`src/rtl/tinker_mem_arbiter.sv`:
```
// tinker_mem_arbiter: shares the single Tinker memory port between instruction
// fetch (32-bit reads) and data access (64-bit loads/stores). Data side wins
// arbitration unless fetch has been passed over STARVE_MAX times in a row.
// Latency: 1 arbitration cycle, then the transaction; rvalid is combinational
// with mem_ack, so a zero-wait memory costs 2 cycles per transaction.
// Backpressure: requesters hold req level-high until their rvalid pulse; one
// transaction outstanding, memory outputs held stable until mem_ack.
// Optional macro TINKER_ARB_TIMEOUT_EN: watchdog that ends a BUSY state after
// TIMEOUT_CYC cycles without mem_ack, pulsing arb_err (arb_err is 0 otherwise).
//
// Ports:
//   clk, reset                   clock (rising edge), async active-high reset
//   if_req/if_addr               fetch request (level) and byte address
//   if_gnt/if_rvalid/if_rdata    fetch owns port / data valid pulse / data
//   d_req/d_we/d_addr/d_wdata    data request (level), store flag, addr, data
//   d_gnt/d_rvalid/d_rdata       data owns port / done pulse / load data
//   mem_req/mem_we/mem_size      memory request, write enable, 0=4B 1=8B
//   mem_addr/mem_wdata           memory byte address and write data
//   mem_ack/mem_rdata            completion pulse and read data
//   arb_err                      watchdog timeout pulse
module tinker_mem_arbiter #(
  parameter int ADDR_W      = 32,
  parameter int DATA_W      = 64,
  parameter int STARVE_MAX  = 4,
  parameter int TIMEOUT_CYC = 256
) (
  input  logic              clk,
  input  logic              reset,
  input  logic              if_req,
  input  logic [ADDR_W-1:0] if_addr,
  output logic              if_gnt,
  output logic              if_rvalid,
  output logic [31:0]       if_rdata,
  input  logic              d_req,
  input  logic              d_we,
  input  logic [ADDR_W-1:0] d_addr,
  input  logic [DATA_W-1:0] d_wdata,
  output logic              d_gnt,
  output logic              d_rvalid,
  output logic [DATA_W-1:0] d_rdata,
  output logic              mem_req,
  output logic              mem_we,
  output logic              mem_size,
  output logic [ADDR_W-1:0] mem_addr,
  output logic [DATA_W-1:0] mem_wdata,
  input  logic              mem_ack,
  input  logic [DATA_W-1:0] mem_rdata,
  output logic              arb_err
);

  typedef enum logic [1:0] {IDLE, BUSY_IF, BUSY_D} state_t;

  localparam int SW = $clog2(STARVE_MAX + 1);
  localparam logic [SW-1:0] STARVE_LIM = SW'(STARVE_MAX);

  state_t        state;
  logic [SW-1:0] starve_cnt;
  logic          timeout;
  logic          done;
  logic          d_wins;

`ifdef TINKER_ARB_TIMEOUT_EN
  localparam int WW = $clog2(TIMEOUT_CYC + 1);
  logic [WW-1:0] wdog;

  // A real ack in the limit cycle takes precedence over the timeout.
  assign timeout = (state != IDLE) && !mem_ack && (wdog == WW'(TIMEOUT_CYC));
`else
  localparam int unused_timeout_cyc = TIMEOUT_CYC;
  assign timeout = 1'b0;
`endif

  assign arb_err = timeout;
  assign done    = mem_ack | timeout;

  // Data wins unless fetch is also waiting and has been starved long enough.
  assign d_wins = d_req && (!if_req || (starve_cnt < STARVE_LIM));

  // Completion is combinational with mem_ack; an ack seen in IDLE is stale and
  // cannot reach either requester because rvalid is qualified by the state.
  assign if_rvalid = (state == BUSY_IF) && done;
  assign d_rvalid  = (state == BUSY_D)  && done;
  // Timeout completions return zero data (mem_ack is low in that cycle).
  assign if_rdata  = (if_rvalid && mem_ack) ? mem_rdata[31:0] : 32'd0;
  assign d_rdata   = (d_rvalid && mem_ack && !mem_we) ? mem_rdata : '0;

  always_ff @(posedge clk or posedge reset) begin
    if (reset) begin
      state      <= IDLE;
      if_gnt     <= 1'b0;
      d_gnt      <= 1'b0;
      mem_req    <= 1'b0;
      mem_we     <= 1'b0;
      mem_size   <= 1'b0;
      mem_addr   <= '0;
      mem_wdata  <= '0;
      starve_cnt <= '0;
`ifdef TINKER_ARB_TIMEOUT_EN
      wdog       <= '0;
`endif
    end else begin
      case (state)
        IDLE: begin
`ifdef TINKER_ARB_TIMEOUT_EN
          wdog <= '0;
`endif
          if (d_wins) begin
            state     <= BUSY_D;
            d_gnt     <= 1'b1;
            mem_req   <= 1'b1;
            mem_we    <= d_we;
            mem_size  <= 1'b1;
            mem_addr  <= d_addr;
            mem_wdata <= d_wdata;
            // d_wins with if_req implies starve_cnt < limit, so the
            // increment saturates at STARVE_MAX by construction.
            if (if_req) starve_cnt <= starve_cnt + 1'b1;
            else        starve_cnt <= '0;
          end else if (if_req) begin
            state      <= BUSY_IF;
            if_gnt     <= 1'b1;
            mem_req    <= 1'b1;
            mem_we     <= 1'b0;
            mem_size   <= 1'b0;
            mem_addr   <= if_addr;
            mem_wdata  <= '0;
            starve_cnt <= '0;
          end else begin
            starve_cnt <= '0;
          end
        end
        BUSY_IF, BUSY_D: begin
          if (done) begin
            state   <= IDLE;
            if_gnt  <= 1'b0;
            d_gnt   <= 1'b0;
            mem_req <= 1'b0;
            mem_we  <= 1'b0;
`ifdef TINKER_ARB_TIMEOUT_EN
            wdog    <= '0;
          end else begin
            wdog    <= wdog + 1'b1;
`endif
          end
        end
        default: begin
          state   <= IDLE;
          if_gnt  <= 1'b0;
          d_gnt   <= 1'b0;
          mem_req <= 1'b0;
          mem_we  <= 1'b0;
        end
      endcase
    end
  end

endmodule

```
`config.mk`:
```
export PLATFORM = ihp-sg13g2
export DESIGN_NAME = tinker_mem_arbiter
export DESIGN_NICKNAME = d
export VERILOG_FILES = /design/src/rtl/tinker_mem_arbiter.sv
export SDC_FILE = /design/constraint.sdc
export NUM_CORES = 1
export LEC_CHECK = 0
export BUFFER_PORTS_ARGS = -buffer_cell sg13g2_buf_1
export CAP_MARGIN = 0
export CELL_PAD_IN_SITES_DETAIL_PLACEMENT = 0
export CELL_PAD_IN_SITES_GLOBAL_PLACEMENT = 1
export CORE_MARGIN = 22
export CORE_UTILIZATION = 35
export DETAILED_ROUTE_END_ITERATION = 8
export PLACE_DENSITY = 0.95
export SYNTH_ARGS = -nofsm -noshare
export SYNTH_HDL_FRONTEND = slang
export SYNTH_SLANG_ARGS = --single-unit
```
`constraint.sdc`:
```
create_clock -name clk -period 3.5 [get_ports clk]
set_input_delay 0.35 -clock clk [delete_from_list [all_inputs] [get_ports clk]]
set_output_delay 0.35 -clock clk [all_outputs]
set_load 0.05 [all_outputs]
```
==> results of run 1 <==
## through the flow
step | instances | area, sq um | power [uW]
after floorplan | 613 | 9830 | 4440
after global placement | 1038 | 12400 | 4890
after detailed placement | 1038 | 12400 | 4930
after CTS | 1061 | 13200 | 5980
after global routing | 1061 | 13200 | 6220
final | 1061 | 13200 | 5920
## sequential cells by signal, summed over array words and instances, names as in the netlist
name / flops
if_gnt: 1
d_gnt: 1
mem_size: 1
state: 2
mem_req: 1
mem_addr: 32
mem_wdata: 64
starve_cnt: 3
mem_we: 1
## cells by family (layout without fill, tap and decap cells)
family	Yosys count	in the layout	synth area share, %
compound gates	139	139	13.5
buf+inv	145	593	13.8
flops	106	106	52.8
other cells	1	1	0.0738
simple gates	222	222	19.8
## synth_stat cells
cell and number:
buf_8 14, nand2b_2 1, a21o_1 3, nand3_1 1, and2_1 99, nor2b_1 1
or2_2 2, nand4_1 1, inv_1 101, nor2_1 5, buf_2 18, dfrbpq_1 106
buf_4 5, a22oi_1 34, tielo 1, o21ai_1 69, buf_16 5, nand2_2 29
a21oi_1 33, nor2_2 2, and3_1 2, nand2_1 75, nor3_1 4, buf_1 2
## cell type report
cell class,instances,share of cell area (%)
clock inverters,6,0.247
repair buffers,469,25.8
tie cells,1,0.0549
flip-flops and latches,106,39.3
multi-input cells,361,24.8
inverters,101,4.16
clock buffers,17,5.67
## power by group
group | switching [uW] | internal, uW | total [uW]
combinational | 1820 | 553 | 2370
clock | 337 | 689 | 1030
sequential | 159 | 2360 | 2520
total | 2310 | 3610 | 5920
## worst max-delay path, delay by kind of cell (launching register included)
| kind | cells | cell delay (ps) |
|---|---|---|
| buffers and inverters | 5 | 890 |
| flip-flops | 1 | 250 |
| AND/OR/NAND/NOR | 3 | 490 |
## routing by layer
layer   routed length (um)  GRT usage [%]  part of all wire [%]  up-vias
Metal1                   -              -                     -     2895
Metal2               17900           23.9                    58     2451
Metal3               12400           13.5                    40       80
Metal4                 590          0.159                   1.9        2
Metal5                   4              0                 0.013        -
## path summary, 6_finish.rpt
kind	start	end	slack, ps
worst max register to register	state[0]	mem_wdata[45]	1880
worst max-delay path	state[1]	d_rdata[19]	1220
max in group asynchronous	reset	mem_wdata[32]	2240
worst min register to register	mem_addr[6]	mem_addr[6]	290
min in group asynchronous	reset	mem_wdata[26]	390
worst min-delay path	d_wdata[61]	mem_wdata[61]	200
==> metrics.txt, run 1 <==
unrepaired setup endpoints after global routing no; antenna viol nets, final 0; Worst Path Required 3150 ps; part of the cycle the worst path needs 65.1%; clock sinks 106; post-synth cell types 24; drt first pass iters 4; DR DRC count 0; share of post-route cells with drive strength above 1 4.81%; Slew @ Worst Pin 287 ps; Crit. End Element primary output; CTS Buffer Depth 2; top cells by area, synth dfrbpq_1 53%, and2_1 9.1%, o21ai_1 6.4%; critical-path cell list nand2_1 > nor3_1 > buf_1 > buf_1 > buf_1 > buf_1 > and2_1 > buf_1; # rows 44; Final Util 47.4%; most frequent cells in the layout 469 x buf_1, 107 x inv_1, 106 x dfrbpq_1; Setup violations, final 0; area occupied by multi-input gates 3280 sq um; Worst-Skew Late Latency 300 ps; Worst path max stage delay 260 ps; Leak 0.977 uW; Post-Route WL 30.9 mm; Avg Inst Size Synth 16.0 sq um; Yosys warnings 1; setup TNS 0 ps; total CTS buffers 17; Die ar. 44800 sq um; gp weighted congestion 0.594; cts hold-fix bufs 0; Crit Path Max Fanout 8; root buf cell buf_8; NumNets Final 1255; crit path DAT 1930 ps; final slew viol count 0; starting density of the core 35.3%; Placeable Area 27900 sq um; vias in the first global route 5734; failing checks max-fanout violations; status complete, but fails checks; die width 212 um; Die H 212 um; Avg WL per Cell 29.1 um; commonest non-fill, non-tap cell in the layout buf_1; Yosys top cell by area dfrbpq_1; Hold Vio Cnt, Final 0; Crit-path slowest cell nor3_1; Setup WS post-layout 1220 ps; Hold WC Path Type input port to flop; io pins 398; 1st-iter DRT viols 204; startpoint types flop; sequential area share after synthesis 52.8%; area grow syn2layout 34.4%; register area 5190 sq um; Congestion Overflow GR 0; hold depth 3; initial antenna violation count 0; Antenna Cells 0; PwrDens 448 nW/um^2; setup slack after placement 1350 ps; #FFs+latches synth 106; max-cap check violation count 0; Synth top area share 52.8%; post-CTS sizing 0; critical path class flop to primary output; worst reg2reg path depth 8; max-fanout violation count 1; Total GRT Usage 9.09%; Post-Syn Area 9830 sq um; VDD IR max 8.08 mV; Synth Instances 613; first-pass GRT wire length 44.1 mm; Most Frequent Cell on Critical Path buf_1; Max Clk Rate 0.439 GHz; Tapcell Cnt 0; Slew HR 88.5%; fillcell total 1716; port bufs 396; CTS tree built; hold_ws 204 ps; Clk pin slew, worst setup/hold paths 30 ps; via count 5428; DP HPWL 27.3 mm; Syn Nets 811; vias per cell 5.12; H-tree depth 4; Post CTS Setup Buffer Count 0; Final min period 2280 ps; Clock Skew 13.8 ps; pin count of the biggest net entering global routing 17
Power figures use the tool's default switching activity.
==> run 2: changes to the inputs <==
CORE_UTILIZATION = 32   (was 35)
PLACE_DENSITY = 0.92   (was 0.95)
clock period = 2.4 ns   (was 3.5 ns; I/O delays follow)
==> run 2 against run 1 <==
  * The flow still finishes with violations (max-fanout violations)
  * Register-to-register slack lost 940 ps
  * First-iteration DRC count increased by 41%
  * Flip-flop and latch count unchanged
  * Critical path depth shrank 2
  * Global-route usage fell by 0.35 points
  * Power rose by 50%
  * Largest cell class unchanged
  * Largest power group is now combinational cells
  * Highest routed layer is now Metal4
==> metrics.txt, run 2 (synthesized netlist as in run 1, its figures left out) <==
max FFs per register 64 (unchanged); die width 219 um (+3.6%); clock sinks 106 (unchanged); commonest non-fill, non-tap cell in the layout buf_1; Final min period 1850 ps; Tapcell Cnt 0 (unchanged); Worst-Skew Late Latency 290 ps (about the same); DR DRC count 0 (unchanged); status complete, but fails checks; Total GRT Usage 8.74% (-0.35 points); Setup violations, final 0 (unchanged); H-tree depth 4 (unchanged); pin count of the biggest net entering global routing 17 (unchanged); port bufs 396 (unchanged); share of post-route cells with drive strength above 1 11.1% (+6.3 points); max-cap check violation count 0 (unchanged); 1st-iter DRT viols 287 (+41%); Die ar. 48100 sq um (+7.4%); Post-Route WL 32.1 mm (+3.9%); starting density of the core 32.3% (-3.0 points); # rows 46 (+4.5%); biggest regs mem_wdata (64), mem_addr (32), starve_cnt (3); Avg WL per Cell 30.0 um (+3.1%); Hold WC Path Type input port to flop; Antenna Cells 0 (unchanged); Hold Vio Cnt, Final 0 (unchanged); DP HPWL 28.2 mm (+3.0%); cts hold-fix bufs 0 (unchanged); antenna viol nets, final 0 (unchanged); crit path DAT 1610 ps (-320 ps); area grow syn2layout 45.8%; hold depth 3 (unchanged); Crit. End Element primary output; setup TNS 0 ps (unchanged); PwrDens 621 nW/um^2 (+39%); Placeable Area 30500 sq um (+9.3%); Crit Path Max Fanout 8 (unchanged); gp weighted congestion 0.574 (-3.4%); first-pass GRT wire length 45.7 mm (+3.6%); part of the cycle the worst path needs 77.1%; VDD IR max 9.62 mV (+19%); Slew HR 82.6% (-5.9 points); Congestion Overflow GR 0 (unchanged); initial antenna violation count 0 (unchanged); unrepaired setup endpoints after global routing no; via count 5486 (+1.1%); Clock Skew 2.89 ps (-10.9 ps); Clk pin slew, worst setup/hold paths 30 ps (about the same); Leak 1.11 uW (+14%); final slew viol count 0 (unchanged); Final Util 47.1% (-0.36 points); vias in the first global route 5757 (+0.40%); post-CTS sizing 0 (unchanged); CTS tree built; io pins 398 (unchanged); worst reg2reg path depth 7 (-1); failing checks max-fanout violations; NumNets Final 1263 (+0.64%); Worst Path Required 2160 ps (-990 ps); drt first pass iters 4 (unchanged); CTS Buffer Depth 2 (unchanged); hold_ws 97.6 ps (-107 ps); max-fanout violation count 1 (unchanged); Max Clk Rate 0.541 GHz; Top reg by flops mem_wdata; Post CTS Setup Buffer Count 0 (unchanged); Die H 219 um (+3.6%); root buf cell buf_8; total CTS buffers 17 (unchanged); most frequent cells in the layout 409 x buf_1, 107 x inv_1, 106 x dfrbpq_1; startpoint types flop; vias per cell 5.13 (+0.31%); critical path class flop to primary output; Slew @ Worst Pin 436 ps (+149 ps)
==> run 2: report_power, final <==
group          internal, uW  switching (uW)  total [uW]
Clock                  1000             501        1510
Combinational          1040            2690        3720
Sequential             3450             227        3670
Total                  5490            3410        8900
==> run 2: critical path: stages (launching register included) <==
cell,delay [ps]
dfrbpq_1,240
nand2_1,120
nor3_1,370
buf_1,230
buf_1,140
and2_1,120
buf_8,90
==> run 2: per-layer routing <==
layer / global-route usage, % / share of wire, % / wire length (um) / vias up
Metal4: 0.0922 / 2.1 / 684 / 0
Metal3: 12.5 / 40 / 12700 / 64
Metal5: 0 / 0 / 0 / -
Metal2: 23.6 / 58 / 18700 / 2519
Metal1: - / - / - / 2903
==> run 2: cell type report <==
class	count	area (sq um)
clock buffer	17	749
clock inverter	6	32.7
fill	1852	16100
inverter	101	550
multi-input combinational	361	3280
sequential	106	5190
tie	1	7.26
timing repair buffer	477	4530
==> run 2: path summary, 6_finish.rpt <==
| path | endpoint | startpoint | slack [ps] |
|---|---|---|---|
| min in group asynchronous | mem_addr[23] | reset | 420 |
| hold / removal | mem_wdata[18] | d_wdata[18] | 100 |
| hold reg to reg | mem_addr[13] | mem_addr[13] | 290 |
| max in group asynchronous | mem_addr[3] | reset | 1420 |
| setup reg to reg | mem_wdata[16] | state[0] | 940 |
| setup / recovery | d_rdata[8] | state[1] | 550 |
==> run 2: metrics by stage <==
step | power [uW] | instances | instance area (sq um) | setup WS [ps]
after floorplan | 6470 | 613 | 9830 | 130
after global placement | 7400 | 1046 | 13600 | 779
after detailed placement | 7450 | 1046 | 13600 | 723
after CTS | 8990 | 1069 | 14300 | 507
after global routing | 9340 | 1069 | 14300 | 341
final | 8900 | 1069 | 14300 | 550
==> run 3: changes to the inputs <==
ABC_AREA = 1   (was default)
CORE_UTILIZATION = 31   (was 32)
PLACE_DENSITY = 0.93   (was 0.92)
clock period = 1.9 ns   (was 2.4 ns; I/O delays follow)
==> run 3 against run 2 <==
  * The run still ends with max-fanout violations unresolved
  * Critical path depth is 1 higher
  * Register-to-register slack got worse by 330 ps
  * Non-clock buffer count up 5
  * Die area fell by 0.39%
  * Largest cell class unchanged
  * Routed wire length decreased by 6.7%
  * Global-route usage shrank 0.45 points
  * Power rose by 26%
  * Cell count rose by 4.0%
  * Highest routed layer is now Metal5
  * Synthesized cell count up 5.9%
  * Combinational power rose by 20%
  * Worst setup slack lost 330 ps
==> metrics.txt, run 3 <==
io pins 398 (unchanged); VDD IR max 14.1 mV (+47%); port bufs 396 (unchanged); total CTS buffers 17 (unchanged); share of post-route cells with drive strength above 1 2.70% (-8.4 points); Tapcell Cnt 0 (unchanged); Post-Route WL 30.0 mm (-6.7%); drt first pass iters 4 (unchanged); part of the cycle the worst path needs 88.6%; sequential area share after synthesis 54.8% (+2.0 points); first-pass GRT wire length 43.8 mm (-4.3%); antenna viol nets, final 0 (unchanged); Worst-Skew Late Latency 310 ps (+20 ps); initial antenna violation count 0 (unchanged); PwrDens 842 nW/um^2 (+36%); CTS tree built; top-count cell post-synth inv_1; Congestion Overflow GR 0 (unchanged); Setup violations, final 0 (unchanged); Clk pin slew, worst setup/hold paths 30 ps (about the same); WL Metal4 388 um (-43%); crit path DAT 1490 ps (-120 ps); Top reg by flops mem_wdata; commonest non-fill, non-tap cell in the layout buf_1; Post CTS Setup Buffer Count 0 (unchanged); Die H 219 um (-0.20%); vias per cell 4.92 (-4.1%); Leak 1.13 uW (+1.5%); via count 5475 (-0.20%); post-CTS sizing 0 (unchanged); Placeable Area 30400 sq um (-0.27%); prevailing post-synth register cell dfrbpq_1; failing checks max-fanout violations; DR DRC count 0 (unchanged); starting density of the core 31.2% (-1.1 points); #FFs+latches synth 106 (unchanged); top cells by count, synth 141 x inv_1, 111 x nand2_1, 106 x dfrbpq_1; Worst Path Required 1710 ps (-450 ps); Syn Nets 847 (+4.4%); post-synth cell types 21 (-13%); worst reg2reg path depth 5 (-2); Worst Setup SP state[1]; area grow syn2layout 40.5%; Avg WL per Cell 26.9 um (-10%); hold_ws 51.4 ps (-46.2 ps); unrepaired setup endpoints after global routing no; Final min period 1680 ps; gp weighted congestion 0.650 (+13%); clock sinks 106 (unchanged); Synth Instances 649 (+5.9%); overall power 11200 uW (+26%); max FFs per register 64 (unchanged); Post-Syn Area 9480 sq um (-3.6%); die width 219 um (-0.20%); Synth top area share 54.8% (+2.0 points); Avg Inst Size Synth 14.6 sq um (-8.9%); Yosys warnings 1 (unchanged); Antenna Cells 0 (unchanged); Hold Vio Cnt, Final 0 (unchanged); Hold WC Path Type input port to flop; # rows 46 (unchanged); Slew HR 85.0% (+2.4 points); Yosys top cell by area dfrbpq_1; top cells by area, synth dfrbpq_1 55%, nand2_1 8.5%, inv_1 8.1%; Total GRT Usage 8.29% (-0.45 points); pin count of the biggest net entering global routing 17 (unchanged); DP HPWL 26.1 mm (-7.5%); setup TNS 0 ps (unchanged); Crit. End Element primary output; Max Clk Rate 0.594 GHz; NumNets Final 1306 (+3.4%); 1st-iter DRT viols 253 (-12%); Metal3 wire len 14.4 mm (+13%); Crit Reg-Reg Endpoint mem_wdata[15]; cts hold-fix bufs 0 (unchanged); worst setup path end d_rdata[30]; max-fanout violation count 1 (unchanged); Die ar. 47900 sq um (-0.39%); final slew viol count 0 (unchanged); max-cap check violation count 0 (unchanged); worst reg2reg setup slack 610 ps (-330 ps); Reg-to-Reg Start state[0]; status complete, but fails checks; Crit Path Max Fanout 8 (unchanged); startpoint types flop; Clock Skew 13.3 ps (+10.4 ps); root buf cell buf_8; CTS Buffer Depth 2 (unchanged); critical path class flop to primary output; biggest regs mem_wdata (64), mem_addr (32), starve_cnt (3); vias in the first global route 5873 (+2.0%); most frequent cells in the layout 473 x buf_1, 146 x inv_1, 111 x nand2_1; Slew @ Worst Pin 376 ps (-59.7 ps); H-tree depth 4 (unchanged); Final Util 43.8% (-3.2 points); wl on Metal2 15.1 mm (-19%)
run 3: cell types whose count changed after synthesis, sizes merged, moves of 5 or more:
cell	previous run	this run
inv	101	142
nand3	1	6
nand2	104	111
nor2	7	67
and2	99	0
nor2b	1	32
run 3: worst max-delay path, stage by stage (launching register included):
cell and delay, ps:
dfrbpq_1 220, inv_1 60, nor3_1 170, nand2b_2 150, buf_4 130, buf_1 150
nor2_1 90, buf_1 220
run 3: per-layer routing:
metal,vias to the layer above,GRT usage [%],part of all wire [%]
Metal5,-,0,0.047
Metal4,3,0.130,1.3
Metal3,64,14.2,48
Metal2,2425,19.4,51
Metal1,2983,-,-
run 3: final cells by class:
type | instances | area [sq um]
Clock buffer | 17 | 749
Clock inverter | 6 | 32.7
Fill cell | 1914 | 17100
Inverter | 142 | 777
Multi-Input combinational cell | 358 | 3000
Sequential cell | 106 | 5190
Tie cell | 1 | 7.26
Timing Repair Buffer | 482 | 3550
run 3: cells by family (layout without fill, tap and decap cells):
kind of cell	count (synthesis)	count (layout)	synth area share, %
flip-flops	106	106	54.8
buffers and inverters	184	647	13.5
AO/OA/AOI/OAI	136	136	13.6
other	1	1	0.0766
AND/OR/NAND/NOR	221	221	17.8
XOR/XNOR	1	1	0.153
run 3: worst min path at each step:
stage / endpoint / depth (start not counted) / start
global placement: mem_wdata[50] / 2 / mem_wdata[50]
floorplan: starve_cnt[1] / 2 / starve_cnt[1]
CTS: mem_wdata[40] / 3 / d_wdata[40]
detailed placement: mem_wdata[1] / 2 / mem_wdata[1]
finish: mem_addr[8] / 3 / if_addr[8]
global route: mem_addr[11] / 3 / if_addr[11]
run 3: stage by stage:
step / instances / worst slack, ps / cell area (sq um)
after floorplan: 649 / 215 / 9480
after global placement: 1089 / 508 / 12500
after detailed placement: 1089 / 452 / 12500
after CTS: 1112 / 127 / 13300
after global routing: 1112 / 60.9 / 13300
final: 1112 / 217 / 13300
run 3: power breakdown:
group | internal (uW) | switching, uW
Clock | 1270 | 656
Sequential | 4480 | 341
Combinational | 1000 | 3460
Total | 6760 | 4450
